## config.mk

```make
export PLATFORM = ihp-sg13g2
export DESIGN_NAME = clock_period_meter
export DESIGN_NICKNAME = d
export VERILOG_FILES = /design/src/rtl/clock_period_meter.sv
export SDC_FILE = /design/constraint.sdc
export NUM_CORES = 1
export LEC_CHECK = 0
export BUFFER_PORTS_ARGS = -buffer_cell sg13g2_buf_2
export CELL_PAD_IN_SITES_DETAIL_PLACEMENT = 1
export CELL_PAD_IN_SITES_GLOBAL_PLACEMENT = 1
export CORE_MARGIN = 24
export CORE_UTILIZATION = 47
export DETAILED_ROUTE_END_ITERATION = 10
export PLACE_DENSITY = 0.81
export REMOVE_ABC_BUFFERS = 1
export SLEW_MARGIN = 10
export SYNTH_ARGS = -nofsm -noshare
export SYNTH_HDL_FRONTEND = slang
export SYNTH_SLANG_ARGS = --single-unit
```

## constraint.sdc

```tcl
create_clock -name clk -period 1.6 [get_ports clk]
set_input_delay 0.16 -clock clk [delete_from_list [all_inputs] [get_ports clk]]
set_output_delay 0.16 -clock clk [all_outputs]
set_load 0.01 [all_outputs]
```

## src/rtl/clock_period_meter.sv

```systemverilog
// Measures period and high time of a slow asynchronous clock in clk cycles,
// delivering each completed measurement through a valid/ready handshake.
module clock_period_meter #(
  parameter int unsigned CNT_W   = 16,
  parameter int unsigned TIMEOUT = 65535
) (
  input  logic             clk,
  input  logic             rst,
  input  logic             clk_in,
  input  logic             enable,
  input  logic             clear,
  output logic [CNT_W-1:0] period,
  output logic [CNT_W-1:0] high_time,
  output logic             valid,
  input  logic             ready,
  output logic             edge_pulse,
  output logic             timeout,
  output logic             overrun
);

  typedef enum logic [1:0] {IDLE, ARM, MEASURE} state_t;

  localparam logic [CNT_W:0] TIMEOUT_V = (CNT_W+1)'(TIMEOUT);

  state_t           state, state_next;
  logic             s1, s2, s3;
  logic             rise, fall;
  logic [CNT_W-1:0] cnt, cnt_next;
  logic [CNT_W-1:0] hi_q, hi_next;
  logic [CNT_W:0]   cnt_inc;
  logic             result_load, timeout_set, drop;

  assign rise    = s2 & ~s3;
  assign fall    = ~s2 & s3;
  assign cnt_inc = {1'b0, cnt} + 1'b1;
  assign drop    = valid & ~ready;

  always_ff @(posedge clk or negedge rst) begin
    if (!rst) begin
      s1 <= 1'b0;
      s2 <= 1'b0;
      s3 <= 1'b0;
    end else begin
      s1 <= clk_in;
      s2 <= s1;
      s3 <= s2;
    end
  end

  always_ff @(posedge clk or negedge rst) begin
    if (!rst) state <= IDLE;
    else      state <= state_next;
  end

  always_comb begin
    state_next  = state;
    cnt_next    = cnt;
    hi_next     = hi_q;
    result_load = 1'b0;
    timeout_set = 1'b0;
    if (!enable) begin
      state_next = IDLE;
      cnt_next   = '0;
    end else begin
      case (state)
        IDLE: begin
          cnt_next   = '0;
          state_next = ARM;
        end
        ARM: begin
          if (rise) begin
            cnt_next   = '0;
            hi_next    = '0;
            state_next = MEASURE;
          end
        end
        MEASURE: begin
          cnt_next = cnt_inc[CNT_W-1:0];
          if (fall) hi_next = cnt_inc[CNT_W-1:0];
          // hi_q restarts at every rise so a period without a fall reports 0
          if (rise) begin
            result_load = 1'b1;
            cnt_next    = '0;
            hi_next     = '0;
          end else if (cnt_inc == TIMEOUT_V) begin
            timeout_set = 1'b1;
            cnt_next    = '0;
            state_next  = ARM;
          end
        end
        default: state_next = IDLE;
      endcase
    end
  end

  always_ff @(posedge clk or negedge rst) begin
    if (!rst) begin
      cnt        <= '0;
      hi_q       <= '0;
      edge_pulse <= 1'b0;
      timeout    <= 1'b0;
      overrun    <= 1'b0;
    end else begin
      cnt        <= cnt_next;
      hi_q       <= hi_next;
      edge_pulse <= rise;
      timeout    <= timeout_set | (timeout & ~clear);
      overrun    <= (result_load & drop) | (overrun & ~clear);
    end
  end

  always_ff @(posedge clk or negedge rst) begin
    if (!rst) begin
      period    <= '0;
      high_time <= '0;
      valid     <= 1'b0;
    end else if (result_load && !drop) begin
      period    <= cnt_inc[CNT_W-1:0];
      high_time <= hi_q;
      valid     <= 1'b1;
    end else if (valid && ready) begin
      valid <= 1'b0;
    end
  end

endmodule

```

=== After elaboration in Yosys (flattened, before gate mapping) ===
Index checks and enable logic that the tools add are counted.
Widths: inputs -> output; s select.

* Register bits after elaboration: 73
* Bits in latches: 0
* Memory bits (writable): 0
* Memory bits (read-only): 0
* Input bits: 6
* Output and inout port bits: 36
* Logic and storage cells: 65
* Memories: 0

* $add $sub $neg: 1
* $mul: 0
* Div/mod/pow operators: 0
* Order comparisons: 0
* Equality and inequality tests: 9
* Shift operators: 0
* Muxes and demuxes: 22
* Bitwise operators: 12
* Reductions and logical operators: 9

{| class="wikitable"
|+ Operators with widths
! operator !! number
|-
| $mux 16 || 6
|-
| $pmux 16 s3 || 1
|-
| $pmux 16 s2 || 1
|-
| $add 16x1->17 const B || 1
|-
| $eq 17x16->1 const B || 1
|-
| $ne 3x3->1 const B || 4
|-
| $mux 1 || 9
|-
| $mux 2 || 4
|-
| $and 1x1->1 || 6
|-
| $pmux 2 s3 || 1
|-
| $ne 4x1->1 const B || 1
|-
| $not 1->1 || 4
|-
| $reduce_and 4->1 || 1
|-
| $reduce_bool 2->1 || 2
|-
| $reduce_and 3->1 || 1
|-
| $eq 2x1->1 const B || 1
|-
| $eq 2x2->1 const B || 1
|-
| $logic_and 1x1->1 || 2
|-
| $logic_not 2->1 || 1
|-
| $ne 2x2->1 const B || 1
|-
| $or 1x1->1 || 2
|-
| $reduce_and 2->1 || 1
|-
| $logic_not 1->1 || 1
|}

=== Longest topological paths before layout ===
Gate-level depths: netlist of the first run.

* Word-level depth: 7
* Gate-level depth with buffers: 8
* Mapped depth without buffers: 6

=== Worst setup path before layout of the first run ===
No wires, ideal clock.

* Path type: register to register
* Start point: reg cnt[5]
* End point: reg cnt[11]
* Library setup time: 0.123 ns
* Arrival time: 1.173 ns
* Required time: 1.477 ns
* Path slack: 0.304 ns
* Stages on the path, launching flop included: 7
* Path buffers: 1
* Period minus slack after synthesis: 1.296 ns
* Cell sequence: dfrbpq_1 nand4_1 or2_1 nor4_2 a21o_1 buf_4 o21ai_1

* Word-level cells in the longest chain between the ends: 6

{| class="wikitable"
|+ RTL lines
! what !! line !! RTL
|-
| from (decl) || 28 || <nowiki>logic [CNT_W-1:0] cnt, cnt_next;</nowiki>
|-
| from (signal assigned) || 104 || <nowiki>cnt <= cnt_next;</nowiki>
|-
| $add 16x1->17 (*) || 35 || <nowiki>assign cnt_inc = {1'b0, cnt} + 1'b1;</nowiki>
|-
| $eq 17x16->1 || 85 || <nowiki>end else if (cnt_inc == TIMEOUT_V) begin</nowiki>
|-
| $mux 16 (*) || 85 ||
|-
| $mux 16 (*) || 81 || <nowiki>if (rise) begin</nowiki>
|-
| $pmux 16 s3 (*) || 65 || <nowiki>case (state)</nowiki>
|-
| $mux 16 (*) || 61 || <nowiki>if (!enable) begin</nowiki>
|}

Every way passes the cells marked *; elsewhere a longest branch is shown, timed or not.
A chain may end at the register's enable or synchronous reset.

=== Worst setup path after layout of the first run ===
* Start point: reg cnt[7]
* End point: reg cnt[15]

Same word-level chain as after synthesis.

==> results of run 1 <==
==> metal layers <==
metal / track usage / up-vias / part of all wire
Metal2: 0.1585 / 1164 / 0.55
Metal4: 0.0003483 / 0 / 0.023
Metal5: 0 / - / 0
Metal1: - / 1304 / -
Metal3: 0.09713 / 41 / 0.43
==> sequential cells by signal (all words and copies together), names as in the netlist <==
signal / flops
overrun: 1
valid: 1
s3: 1
state: 2
period: 16
timeout: 1
s1: 1
cnt: 16
high_time: 16
hi_q: 16
edge_pulse: 1
s2: 1
==> critical path, delay by kind of cell, from the launching register on <==
kind            cells  cell delay (ns)
compound gates      2             0.32
simple gates        3             0.87
flops               1             0.22
==> layout make-up <==
cell class | count | area, um2 | area share
inverter | 7 | 38.10 | 0.005497
timing repair buffer | 89 | 742.1 | 0.1071
clock buffer | 17 | 391.9 | 0.05654
multi-input combinational | 203 | 2145 | 0.3094
clock inverter | 7 | 38.10 | 0.005497
sequential | 73 | 3576 | 0.5160
==> cells by family (layout without fill, tap and decap cells) <==
group                     count (synthesis)  after routing  synth area share
and+or+nand+nor                         109            109            0.1581
DFF                                      73             73            0.6015
AOI/OAI and AO/OA                        63             63            0.1129
buffers and inverters                    24            120           0.03845
muxes                                    22             22           0.06714
xor gates and xnor gates                  9              9           0.02197
==> synth_stat cells <==
library cell	instances
mux2_1	22
buf_1	8
nor4_2	1
nor3_1	7
nor4_1	3
buf_4	4
a21oi_1	16
a22oi_1	1
or4_1	1
and2_1	6
xnor2_1	6
nand2b_1	7
buf_2	3
buf_8	2
inv_1	7
nand3_1	8
a21o_1	15
xor2_1	3
dfrbpq_1	73
nand2_1	31
or2_1	6
nand3b_1	1
nor2b_1	4
nand4_1	10
a221oi_1	8
and3_1	1
nor2_1	23
o21ai_1	23
==> through the flow <==
stage | std cells | hold slack, ns | worst slack [ns] | instance area [um2]
5_1_grt | 396 | 0.001414 | 0.01461 | 6931
6_report | 396 | 0.02287 | 0.08105 | 6931
3_5_place_dp | 371 | 0.1902 | 0.1237 | 6477
4_1_cts | 396 | 0.009799 | 0.08784 | 6924
2_1_floorplan | 283 | 0.1836 | -0.4787 | 5755
3_3_place_gp | 371 | 0.1881 | 0.2174 | 6477
==> worst max-delay path by stage <==
stage                         startpoint                        to
floorplan           state[1]$_DFFE_PN0P_  high_time[0]$_DFFE_PN0P_
global placement      cnt[6]$_DFFE_PN0P_       cnt[15]$_DFFE_PN0P_
finish                cnt[7]$_DFFE_PN0P_       cnt[15]$_DFFE_PN0P_
detailed placement  state[1]$_DFFE_PN0P_     period[3]$_DFFE_PN0P_
global route          cnt[6]$_DFFE_PN0P_       cnt[15]$_DFFE_PN0P_
CTS                 state[1]$_DFFE_PN0P_     period[3]$_DFFE_PN0P_
==> repair_timing <==
item,in CTS,in global routing
endpoints found under the setup margin,0,8
resized for setup,0,3
hold endpoints to repair,1,0
hold buffers,1,0
==> cell usage in the layout (no fill, tap or decap), types with 3 or more instances in the layout <==
cell / instances
a21o_1: 15
a21oi_1: 16
a221oi_1: 8
and2_1: 6
buf_1: 43
buf_2: 44
buf_8: 16
dfrbpq_1: 73
inv_1: 14
mux2_1: 22
nand2_1: 31
nand2b_1: 7
nand3_1: 8
nand4_1: 10
nor2_1: 23
nor2b_1: 3
nor3_1: 7
nor4_1: 3
o21ai_1: 23
or2_1: 6
xnor2_1: 6
xor2_1: 3
==> power groups by stage <==
stage	clock [mW]	combinational, mW	sequential (mW)
floorplan	0	0.0685	2.70
global placement	0	0.218	2.68
detailed placement	0	0.227	2.69
CTS	1.28	0.231	2.66
global route	1.37	0.251	2.67
finish	1.26	0.220	2.66
==> results.md, run 1 <==
- Post-detail-place hpwl: 8523 um
- Initial Util: 0.4829
- Htree depth: 4
- Synth Area per Inst: 19.82 um2
- Row count: 29
- Cell accounting for the most synthesized area: dfrbpq_1
- DRC Markers: 0
- Initial DRC Count: 150
- Critical R2R Launch: cnt[7]$_DFFE_PN0P_
- Crit Path Category: reg2reg
- RD Place Congestion: 0.4867
- Worst-margin pin slew: 0.2912 ns
- Antenna violations before repair: 0
- Top-Level Pins: 42
- Core area: 12310 um2
- Pwr per Cell Area: 597.1 nW/um2
- Total track usage: 0.06229
- Max Transition Viols Final: 0
- CP max stage delay: 0.33 ns
- Remaining antenna violation count after routing: 0
- Worst reg-to-reg path cell count: 5
- Largest net degree at the start of global routing: 17
- Worst R2R End: cnt[15]$_DFFE_PN0P_
- Fmax: 0.6583 GHz
- First-pass iteration count of the detailed router: 4
- Worst-path cell chain: nand4_1 > nor4_1 > nand4_1 > a221oi_1 > a21o_1
- WL Metal2: 6189 um
- Post-synth top area share: 0.6015
- Global-route wire length before repair: 18130 um
- TritonCTS buffer count: 17
- Crit path time final: 1.519 ns
- Final WL: 11260 um
- Clock transition at path regs: 0.03 ns
- Synth warn: 1
- Worst Hold Class: in2reg
- Maximum VDD drop: 6319 uV
- Cells after synthesis: 300
- Int Power: 3.492 mW
- Crit-path max FO: 5
- Clk pwr share: 0.303
- Max-fanout violation count: 1
- Clk root buf: buf_4
- Sink Count: 73
- CP Data Arrival Time: 1.74 ns
- Final Util: 0.5629
- Die Area: 25750 um2
- Buffers on Ports: 41
- N_taps: 0
- Synthesis-stage register bit count: 73
- Hold Crit Depth: 3
- Setup_tns: 0 ns
- Worst Hold Launch: clear
- Crit path max-delay cell type: nor4_1
- Die W: 160.5 um
- Synth-to-layout area growth: 16.57%
- Post-route clock period utilization: 0.9493
- Pleak: 339.8 nW
- Max Cap Viol: 0
- RSZ-0062 raised after global routing: false
- Yosys cell types: 28
- Rel. slew slack: 0.8839
- Share of layout cells above drive strength 1: 0.1616
- Hold Fails Final Rpt: 0
- NetSw: 0.6462 mW
- Diodes inserted: 0
- Vias/cell: 6.336
- Clk_skew: 0.003144 ns
- Hold EP: overrun$_DFF_PN0_
- Metal3 routed WL: 4812 um
- Most frequent CP cell: nand4_1
- Seq/Total Area, Yosys: 0.6015
- Nets: 397
- Post-CTS setup buffer count: 0
- Cell area after synthesis: 5946 um2
- R2R setup slack: 0.08 ns
- TritonCTS clock tree: done
- Clock Path Buffers: 2
- Total gr overflow: 0
- Final Setup Violations: 0
- Vias: 2509
- Switching Share: 0.1562
- Metal4 WL post-DR: 262 um
- CP Launch Type: flip-flop
- Die height: 160.5 um
- Largest cells by area after synthesis: dfrbpq_1, mux2_1, nand2_1, o21ai_1, a21o_1
- Vias in the first global route: 2774
- Routed WL per cell: 28.44 um
- Nature of the critical path endpoint: flip-flop
- Failing checks: fanout limit
- WP data required: 1.82 ns
- Outcome: finished, violations left
- Reg power frac: 0.643
- Filler cells: 773
- Pwr Total: 4.138 mW
- Worst-skew pair later-pin latency: 0.33 ns
- Logic pwr share: 0.053
Note: power is estimated with default switching activity, not from simulation.
==> run 2: changes to the inputs <==
CORE_ASPECT_RATIO = 1.2   (was default)
GPL_TIMING_DRIVEN = 0   (was default)
SLEW_MARGIN = 20   (was 10)
==> run 2 against run 1 <==
The run still ends with fanout limit unresolved. Total power is 0.29% higher. Register-to-register slack improved by 0.05 ns. Maximum frequency increased by 3.6%. Critical endpoint is now high_time[7]$_DFFE_PN0P_. Largest cell class unchanged.
==> results.md, run 2 (same netlist as run 1, synthesis figures left out) <==
- Outcome: finished, violations left (unchanged)
- Failing checks: fanout limit (unchanged)
- Maximum VDD drop: 4318 uV (was 6319 uV)
- DRC Markers: 0 (unchanged)
- Share of layout cells above drive strength 1: 0.1792 (was 0.1616)
- RSZ-0062 raised after global routing: false (unchanged)
- First-pass iteration count of the detailed router: 4 (unchanged)
- Post-detail-place hpwl: 8820 um (was 8523 um)
- R2R setup slack: 0.13 ns (was 0.08 ns)
- Metal3 routed WL: 4829 um (was 4812 um)
- TritonCTS clock tree: done (unchanged)
- Vias/cell: 6.621 (was 6.336)
- Largest net degree at the start of global routing: 17 (unchanged)
- Clk pwr share: 0.305 (was 0.303)
- Worst-margin pin slew: 0.2926 ns (was 0.2912 ns)
- Crit-path max FO: 8 (was 5)
- Worst Hold Class: in2reg (unchanged)
- Worst reg-to-reg path cell count: 8 (was 5)
- Global-route wire length before repair: 18890 um (was 18130 um)
- Routed WL per cell: 30.92 um (was 28.44 um)
- Area post-placement: 6374 um2 (was 6477 um2)
- Clk_skew: 0.003752 ns (was 0.003144 ns)
- Nets: 386 (was 397)
- Hold Fails Final Rpt: 0 (unchanged)
- Total track usage: 0.06692 (was 0.06229)
- Int Power: 3.489 mW (was 3.492 mW)
- WP data required: 1.82 ns (about the same)
- Critical Path End: high_time[7]$_DFFE_PN0P_ (was cnt[15]$_DFFE_PN0P_)
- Die W: 150.7 um (was 160.5 um)
- Top-Level Pins: 42 (unchanged)
- N_taps: 0 (unchanged)
- NetSw: 0.6610 mW (was 0.6462 mW)
- Max layer used: Metal4 (unchanged)
- Remaining antenna violation count after routing: 0 (unchanged)
- Fmax: 0.6823 GHz (was 0.6583 GHz)
- TritonCTS buffer count: 17 (unchanged)
- Design Area, Final: 6871 um2 (was 6931 um2)
- Final Setup Violations: 0 (unchanged)
- Sink Count: 73 (unchanged)
- Reg power frac: 0.641 (was 0.643)
- Clock transition at path regs: 0.03 ns (about the same)
- Initial Util: 0.4963 (was 0.4829)
- Crit path launch: s3$_DFF_PN0_ (was cnt[7]$_DFFE_PN0P_)
- Critical R2R Launch: s3$_DFF_PN0_ (was cnt[7]$_DFFE_PN0P_)
- Commonest non-fill, non-tap cell in the layout: dfrbpq_1 (unchanged)
- CP Data Arrival Time: 1.69 ns (was 1.74 ns)
- Buffers on Ports: 41 (unchanged)
- Synth-to-layout area growth: 15.56% (was 16.57%)
- Crit path time final: 1.466 ns (was 1.519 ns)
- Worst R2R End: high_time[7]$_DFFE_PN0P_ (was cnt[15]$_DFFE_PN0P_)
- Clock Path Buffers: 2 (unchanged)
- Nature of the critical path endpoint: flip-flop (unchanged)
- Clk root buf: buf_4 (unchanged)
- Pwr Total: 4.150 mW (was 4.138 mW)
- Pleak: 322.4 nW (was 339.8 nW)
- Metal4 WL post-DR: 362 um (was 262 um)
- CP Launch Type: flip-flop (unchanged)
- Crit Path Category: reg2reg (unchanged)
- WL Metal2: 6711 um (was 6189 um)
- Post-route clock period utilization: 0.9160 (was 0.9493)
- Diodes inserted: 0 (unchanged)
- Max Transition Viols Final: 0 (unchanged)
- Vias in the first global route: 2696 (was 2774)
- Antenna violations before repair: 0 (unchanged)
- Htree depth: 4 (unchanged)
- Row count: 31 (was 29)
- Commonest cells after routing, fill and taps aside: dfrbpq_1, buf_2, nand2_1, buf_1 (was dfrbpq_1, buf_2, buf_1, nand2_1)
- Final WL: 11900 um (was 11260 um)
- Filler cells: 743 (was 773)
- Die height: 171.2 um (was 160.5 um)
- Total gr overflow: 0 (unchanged)
- Initial DRC Count: 157 (was 150)
- Core area: 11980 um2 (was 12310 um2)
- Rel. slew slack: 0.8833 (was 0.8839)
- Vias: 2549 (was 2509)
- Logic pwr share: 0.054 (was 0.053)
- Max Cap Viol: 0 (unchanged)
- Pwr per Cell Area: 604.0 nW/um2 (was 597.1 nW/um2)
- Die Area: 25800 um2 (was 25750 um2)
- Switching Share: 0.1593 (was 0.1562)
- Max-fanout violation count: 1 (unchanged)
- RD Place Congestion: 0.4503 (was 0.4867)
- Worst-skew pair later-pin latency: 0.34 ns (was 0.33 ns)
## run 2: power by group through the flow
stage | Combinational, mW | Clock [mW] | Sequential [mW]
final | 0.223 | 1.27 | 2.66
after global routing | 0.251 | 1.36 | 2.67
after CTS | 0.233 | 1.28 | 2.66
after detailed placement | 0.228 | 0 | 2.69
after global placement | 0.207 | 0 | 2.68
after floorplan | 0.0685 | 0 | 2.70
## run 2: what timing repair did
action / 4_1_cts / 5_1_grt
setup buffers: 2 / 0
endpoints found under the hold margin: 1 / 0
resized for setup: 4 / 7
pin swaps: 1 / 0
hold buffers: 1 / 0
gates cloned: 0 / 0
setup endpoints to repair: 11 / 32
## run 2: how the worst min path moves through the flow
stage / slack, ns / cells after the start / end / from
5_1_grt: 0.01 / 3 / overrun$_DFF_PN0_ / clear
3_3_place_gp: 0.18 / 0 / s2$_DFF_PN0_ / s1$_DFF_PN0_
4_1_cts: 0.008 / 3 / overrun$_DFF_PN0_ / clear
3_5_place_dp: 0.19 / 0 / s2$_DFF_PN0_ / s1$_DFF_PN0_
6_report: 0.02 / 3 / overrun$_DFF_PN0_ / clear
2_1_floorplan: 0.18 / 0 / s2$_DFF_PN0_ / s1$_DFF_PN0_
## run 2: layout make-up
cell class                 instances  area [um2]  area share
inverter                           7       39.92    0.005809
clock buffer                      17       391.9     0.05704
multi-input combinational        203        2161      0.3145
clock inverter                     7       38.10    0.005545
sequential                        73        3576      0.5205
timing repair buffer              78       664.1     0.09665
## run 2: through the flow
stage | cells | hold slack, ns | setup WS (ns) | utilization | TNS [ns]
detailed placement | 358 | 0.1900 | -0.2082 | 0.5320 | -1.082
CTS | 385 | 0.008462 | 0.01101 | 0.5713 | 0
global placement | 324 | 0.1843 | -1.002 | 0.5114 | -31.00
floorplan | 283 | 0.1836 | -0.4787 | - | -14.17
global route | 385 | 0.01234 | 0.009203 | 0.5735 | 0
finish | 385 | 0.02157 | 0.1344 | 0.5735 | 0
## run 2: routing by layer
| metal | GRT usage | vias to the layer above |
|---|---|---|
| Metal1 | - | 1283 |
| Metal2 | 0.1806 | 1212 |
| Metal3 | 0.09609 | 54 |
| Metal4 | 0.0003566 | 0 |
| Metal5 | 0 | - |
## run 2: worst max-delay path, cell delays in order (launching register included)
cell and delay (ns):
dfrbpq_1 0.18, nand2b_1 0.16, inv_2 0.10, nand3_1 0.16, nor2b_2 0.11, buf_4 0.16
buf_2 0.15, buf_2 0.16, mux2_1 0.18
==> run 3: changes to the inputs <==
CORE_UTILIZATION = 51   (was 47)
PLACE_DENSITY = 0.95   (was 0.81)
clock period = 1.8 ns   (was 1.6 ns; I/O delays follow)
==> run 3 against run 2 <==
The run still ends with fanout limit unresolved. Non-clock buffer count decreased by 2. Maximum frequency decreased by 13%. Routed wire length decreased by 2.8%. Combinational power decreased by 13%. Global-route usage increased by 0.25 points. Clock power decreased by 13%. Design area decreased by 0.63%. Sequential power decreased by 11%. Total power decreased by 12%. Clock skew increased by 0.0024 ns. Via count decreased by 0.98%. Largest power group unchanged. Highest routed layer unchanged.
==> results.md, run 3 (same netlist as run 1, synthesis figures left out) <==
- Nets: 384 (was 386)
- Remaining antenna violation count after routing: 0 (unchanged)
- Sink Count: 73 (unchanged)
- Pwr per Cell Area: 537.2 nW/um2 (was 604.0 nW/um2)
- Fmax: 0.5952 GHz (was 0.6823 GHz)
- Vias/cell: 6.590 (was 6.621)
- Maximum VDD drop: 4437 uV (was 4318 uV)
- Final Setup Violations: 0 (unchanged)
- Clk root buf: buf_4 (unchanged)
- Hold Crit Depth: 2 (was 3)
- Filler cells: 695 (was 743)
- Clk pwr share: 0.302 (was 0.305)
- Max-fanout violation count: 1 (unchanged)
- R2R setup slack: 0.12 ns (was 0.13 ns)
- Worst-margin pin slew: 0.3280 ns (was 0.2926 ns)
- Reg power frac: 0.645 (was 0.641)
- Clock transition at path regs: 0.03 ns (about the same)
- Setup_tns: 0 ns (unchanged)
- Worst Hold Launch: enable (was clear)
- Design Area, Final: 6828 um2 (was 6871 um2)
- Vias in the first global route: 2689 (was 2696)
- TritonCTS clock tree: done (unchanged)
- Pleak: 267.3 nW (was 322.4 nW)
- Crit path launch: state[1]$_DFFE_PN0P_ (was s3$_DFF_PN0_)
- Crit Path Category: reg2reg (unchanged)
- NetSw: 0.5664 mW (was 0.6610 mW)
- Crit-path max FO: 8 (unchanged)
- Die height: 166.3 um (was 171.2 um)
- Crit path time final: 1.680 ns (was 1.466 ns)
- Total gr overflow: 0 (unchanged)
- CP Launch Type: flip-flop (unchanged)
- Post-route clock period utilization: 0.9334 (was 0.9160)
- Die Area: 24370 um2 (was 25800 um2)
- Die W: 146.6 um (was 150.7 um)
- Commonest cells after routing, fill and taps aside: dfrbpq_1, buf_2, nand2_1, buf_1 (unchanged)
- DRC Markers: 0 (unchanged)
- Clock Path Buffers: 2 (unchanged)
- TritonCTS buffer count: 17 (unchanged)
- Final WL: 11570 um (was 11900 um)
- Vias: 2524 (was 2549)
- Htree depth: 4 (unchanged)
- Routed WL per cell: 30.22 um (was 30.92 um)
- Total track usage: 0.06944 (was 0.06692)
- Switching Share: 0.1544 (was 0.1593)
- Antenna violations before repair: 0 (unchanged)
- Initial Util: 0.5328 (was 0.4963)
- RSZ-0062 raised after global routing: false (unchanged)
- PnR worst setup slack: 0.1199 ns (was 0.1344 ns)
- CP Data Arrival Time: 1.90 ns (was 1.69 ns)
- Int Power: 3.101 mW (was 3.489 mW)
- Largest net degree at the start of global routing: 17 (unchanged)
- Worst Hold Class: in2reg (unchanged)
- Post-detail-place hpwl: 8674 um (was 8820 um)
- Post-CTS setup buffer count: 0 (was 2)
- Outcome: finished, violations left (unchanged)
- Commonest non-fill, non-tap cell in the layout: dfrbpq_1 (unchanged)
- First-pass iteration count of the detailed router: 5 (was 4)
- Critical R2R Launch: state[1]$_DFFE_PN0P_ (was s3$_DFF_PN0_)
- Global-route wire length before repair: 18840 um (was 18890 um)
- Hold Fails Final Rpt: 0 (unchanged)
- Finished Layout Cells: 383 (was 385)
- Nature of the critical path endpoint: flip-flop (unchanged)
- WP data required: 2.02 ns (was 1.82 ns)
- Core area: 11160 um2 (was 11980 um2)
- Area post-placement: 6374 um2 (unchanged)
- Hold_ws: 0.04874 ns (was 0.02157 ns)
- Worst reg-to-reg path cell count: 7 (was 8)
- Share of layout cells above drive strength 1: 0.1645 (was 0.1792)
- Pwr Total: 3.668 mW (was 4.150 mW)
- Top-Level Pins: 42 (unchanged)
- Clk_skew: 0.006151 ns (was 0.003752 ns)
- Max Cap Viol: 0 (unchanged)
- Failing checks: fanout limit (unchanged)
- Max Transition Viols Final: 0 (unchanged)
- N_taps: 0 (unchanged)
- Placed cell count: 358 (unchanged)
- Diodes inserted: 0 (unchanged)
- Rel. slew slack: 0.8692 (was 0.8833)
- Row count: 30 (was 31)
- Logic pwr share: 0.053 (was 0.054)
- Worst-skew pair later-pin latency: 0.34 ns (about the same)
- Synth-to-layout area growth: 14.83% (was 15.56%)
- Initial DRC Count: 199 (was 157)
- RD Place Congestion: 0.4814 (was 0.4503)
- Buffers on Ports: 41 (unchanged)
- Final Util: 0.6119 (was 0.5735)
- Pre-CTS WS: 0.01522 ns (was -0.2082 ns)
## run 3: cell types whose count changed in the layout (fill, tap and decap cells not counted), sizes merged
cell / change
buf: -2
## run 3: worst paths after layout
check	to
max in group asynchronous	cnt[8]$_DFFE_PN0P_
setup reg to reg	high_time[3]$_DFFE_PN0P_
hold reg to reg	s2$_DFF_PN0_
hold / removal	state[0]$_DFFE_PN0P_
setup / recovery	high_time[3]$_DFFE_PN0P_
min in group asynchronous	period[13]$_DFFE_PN0P_
## run 3: cell type report
| cell class | count | area (um2) | area share |
|---|---|---|---|
| sequential | 73 | 3576 | 0.5238 |
| multi-input combinational | 203 | 2141 | 0.3136 |
| timing repair buffer | 76 | 642.3 | 0.09407 |
| clock buffer | 17 | 391.9 | 0.05740 |
| clock inverter | 7 | 38.10 | 0.005581 |
| inverter | 7 | 38.10 | 0.005581 |
## run 3: power groups by stage
stage / clock [mW] / sequential (mW) / combinational (mW)
6_report: 1.11 / 2.37 / 0.194
5_1_grt: 1.19 / 2.37 / 0.219
4_1_cts: 1.12 / 2.37 / 0.204
3_5_place_dp: 0 / 2.39 / 0.200
3_3_place_gp: 0 / 2.39 / 0.183
2_1_floorplan: 0 / 2.40 / 0.0609
## run 3: repair_timing
| item | 4_1_cts | 5_1_grt |
|---|---|---|
| endpoints found under the setup margin | 3 | 10 |
| pin swaps | 0 | 0 |
| hold buffers | 1 | 0 |
| gates resized for setup | 1 | 3 |
| hold endpoints to repair | 1 | 0 |
## run 3: per-layer routing
metal	global-route usage	vias up	wire [um]	part of all wire
Metal1	-	1277	-	-
Metal2	0.1869	1185	6470	0.56
Metal3	0.1003	62	4781	0.41
Metal4	0	0	322	0.028
Metal5	0	-	0	0
## run 3: worst max-delay path, cell delays in order (launching register included)
cell      delay, ns
dfrbpq_1       0.24
nor2b_1        0.23
nand3_1        0.18
nor2b_1        0.17
buf_2          0.18
buf_1          0.20
buf_2          0.19
mux2_1         0.18
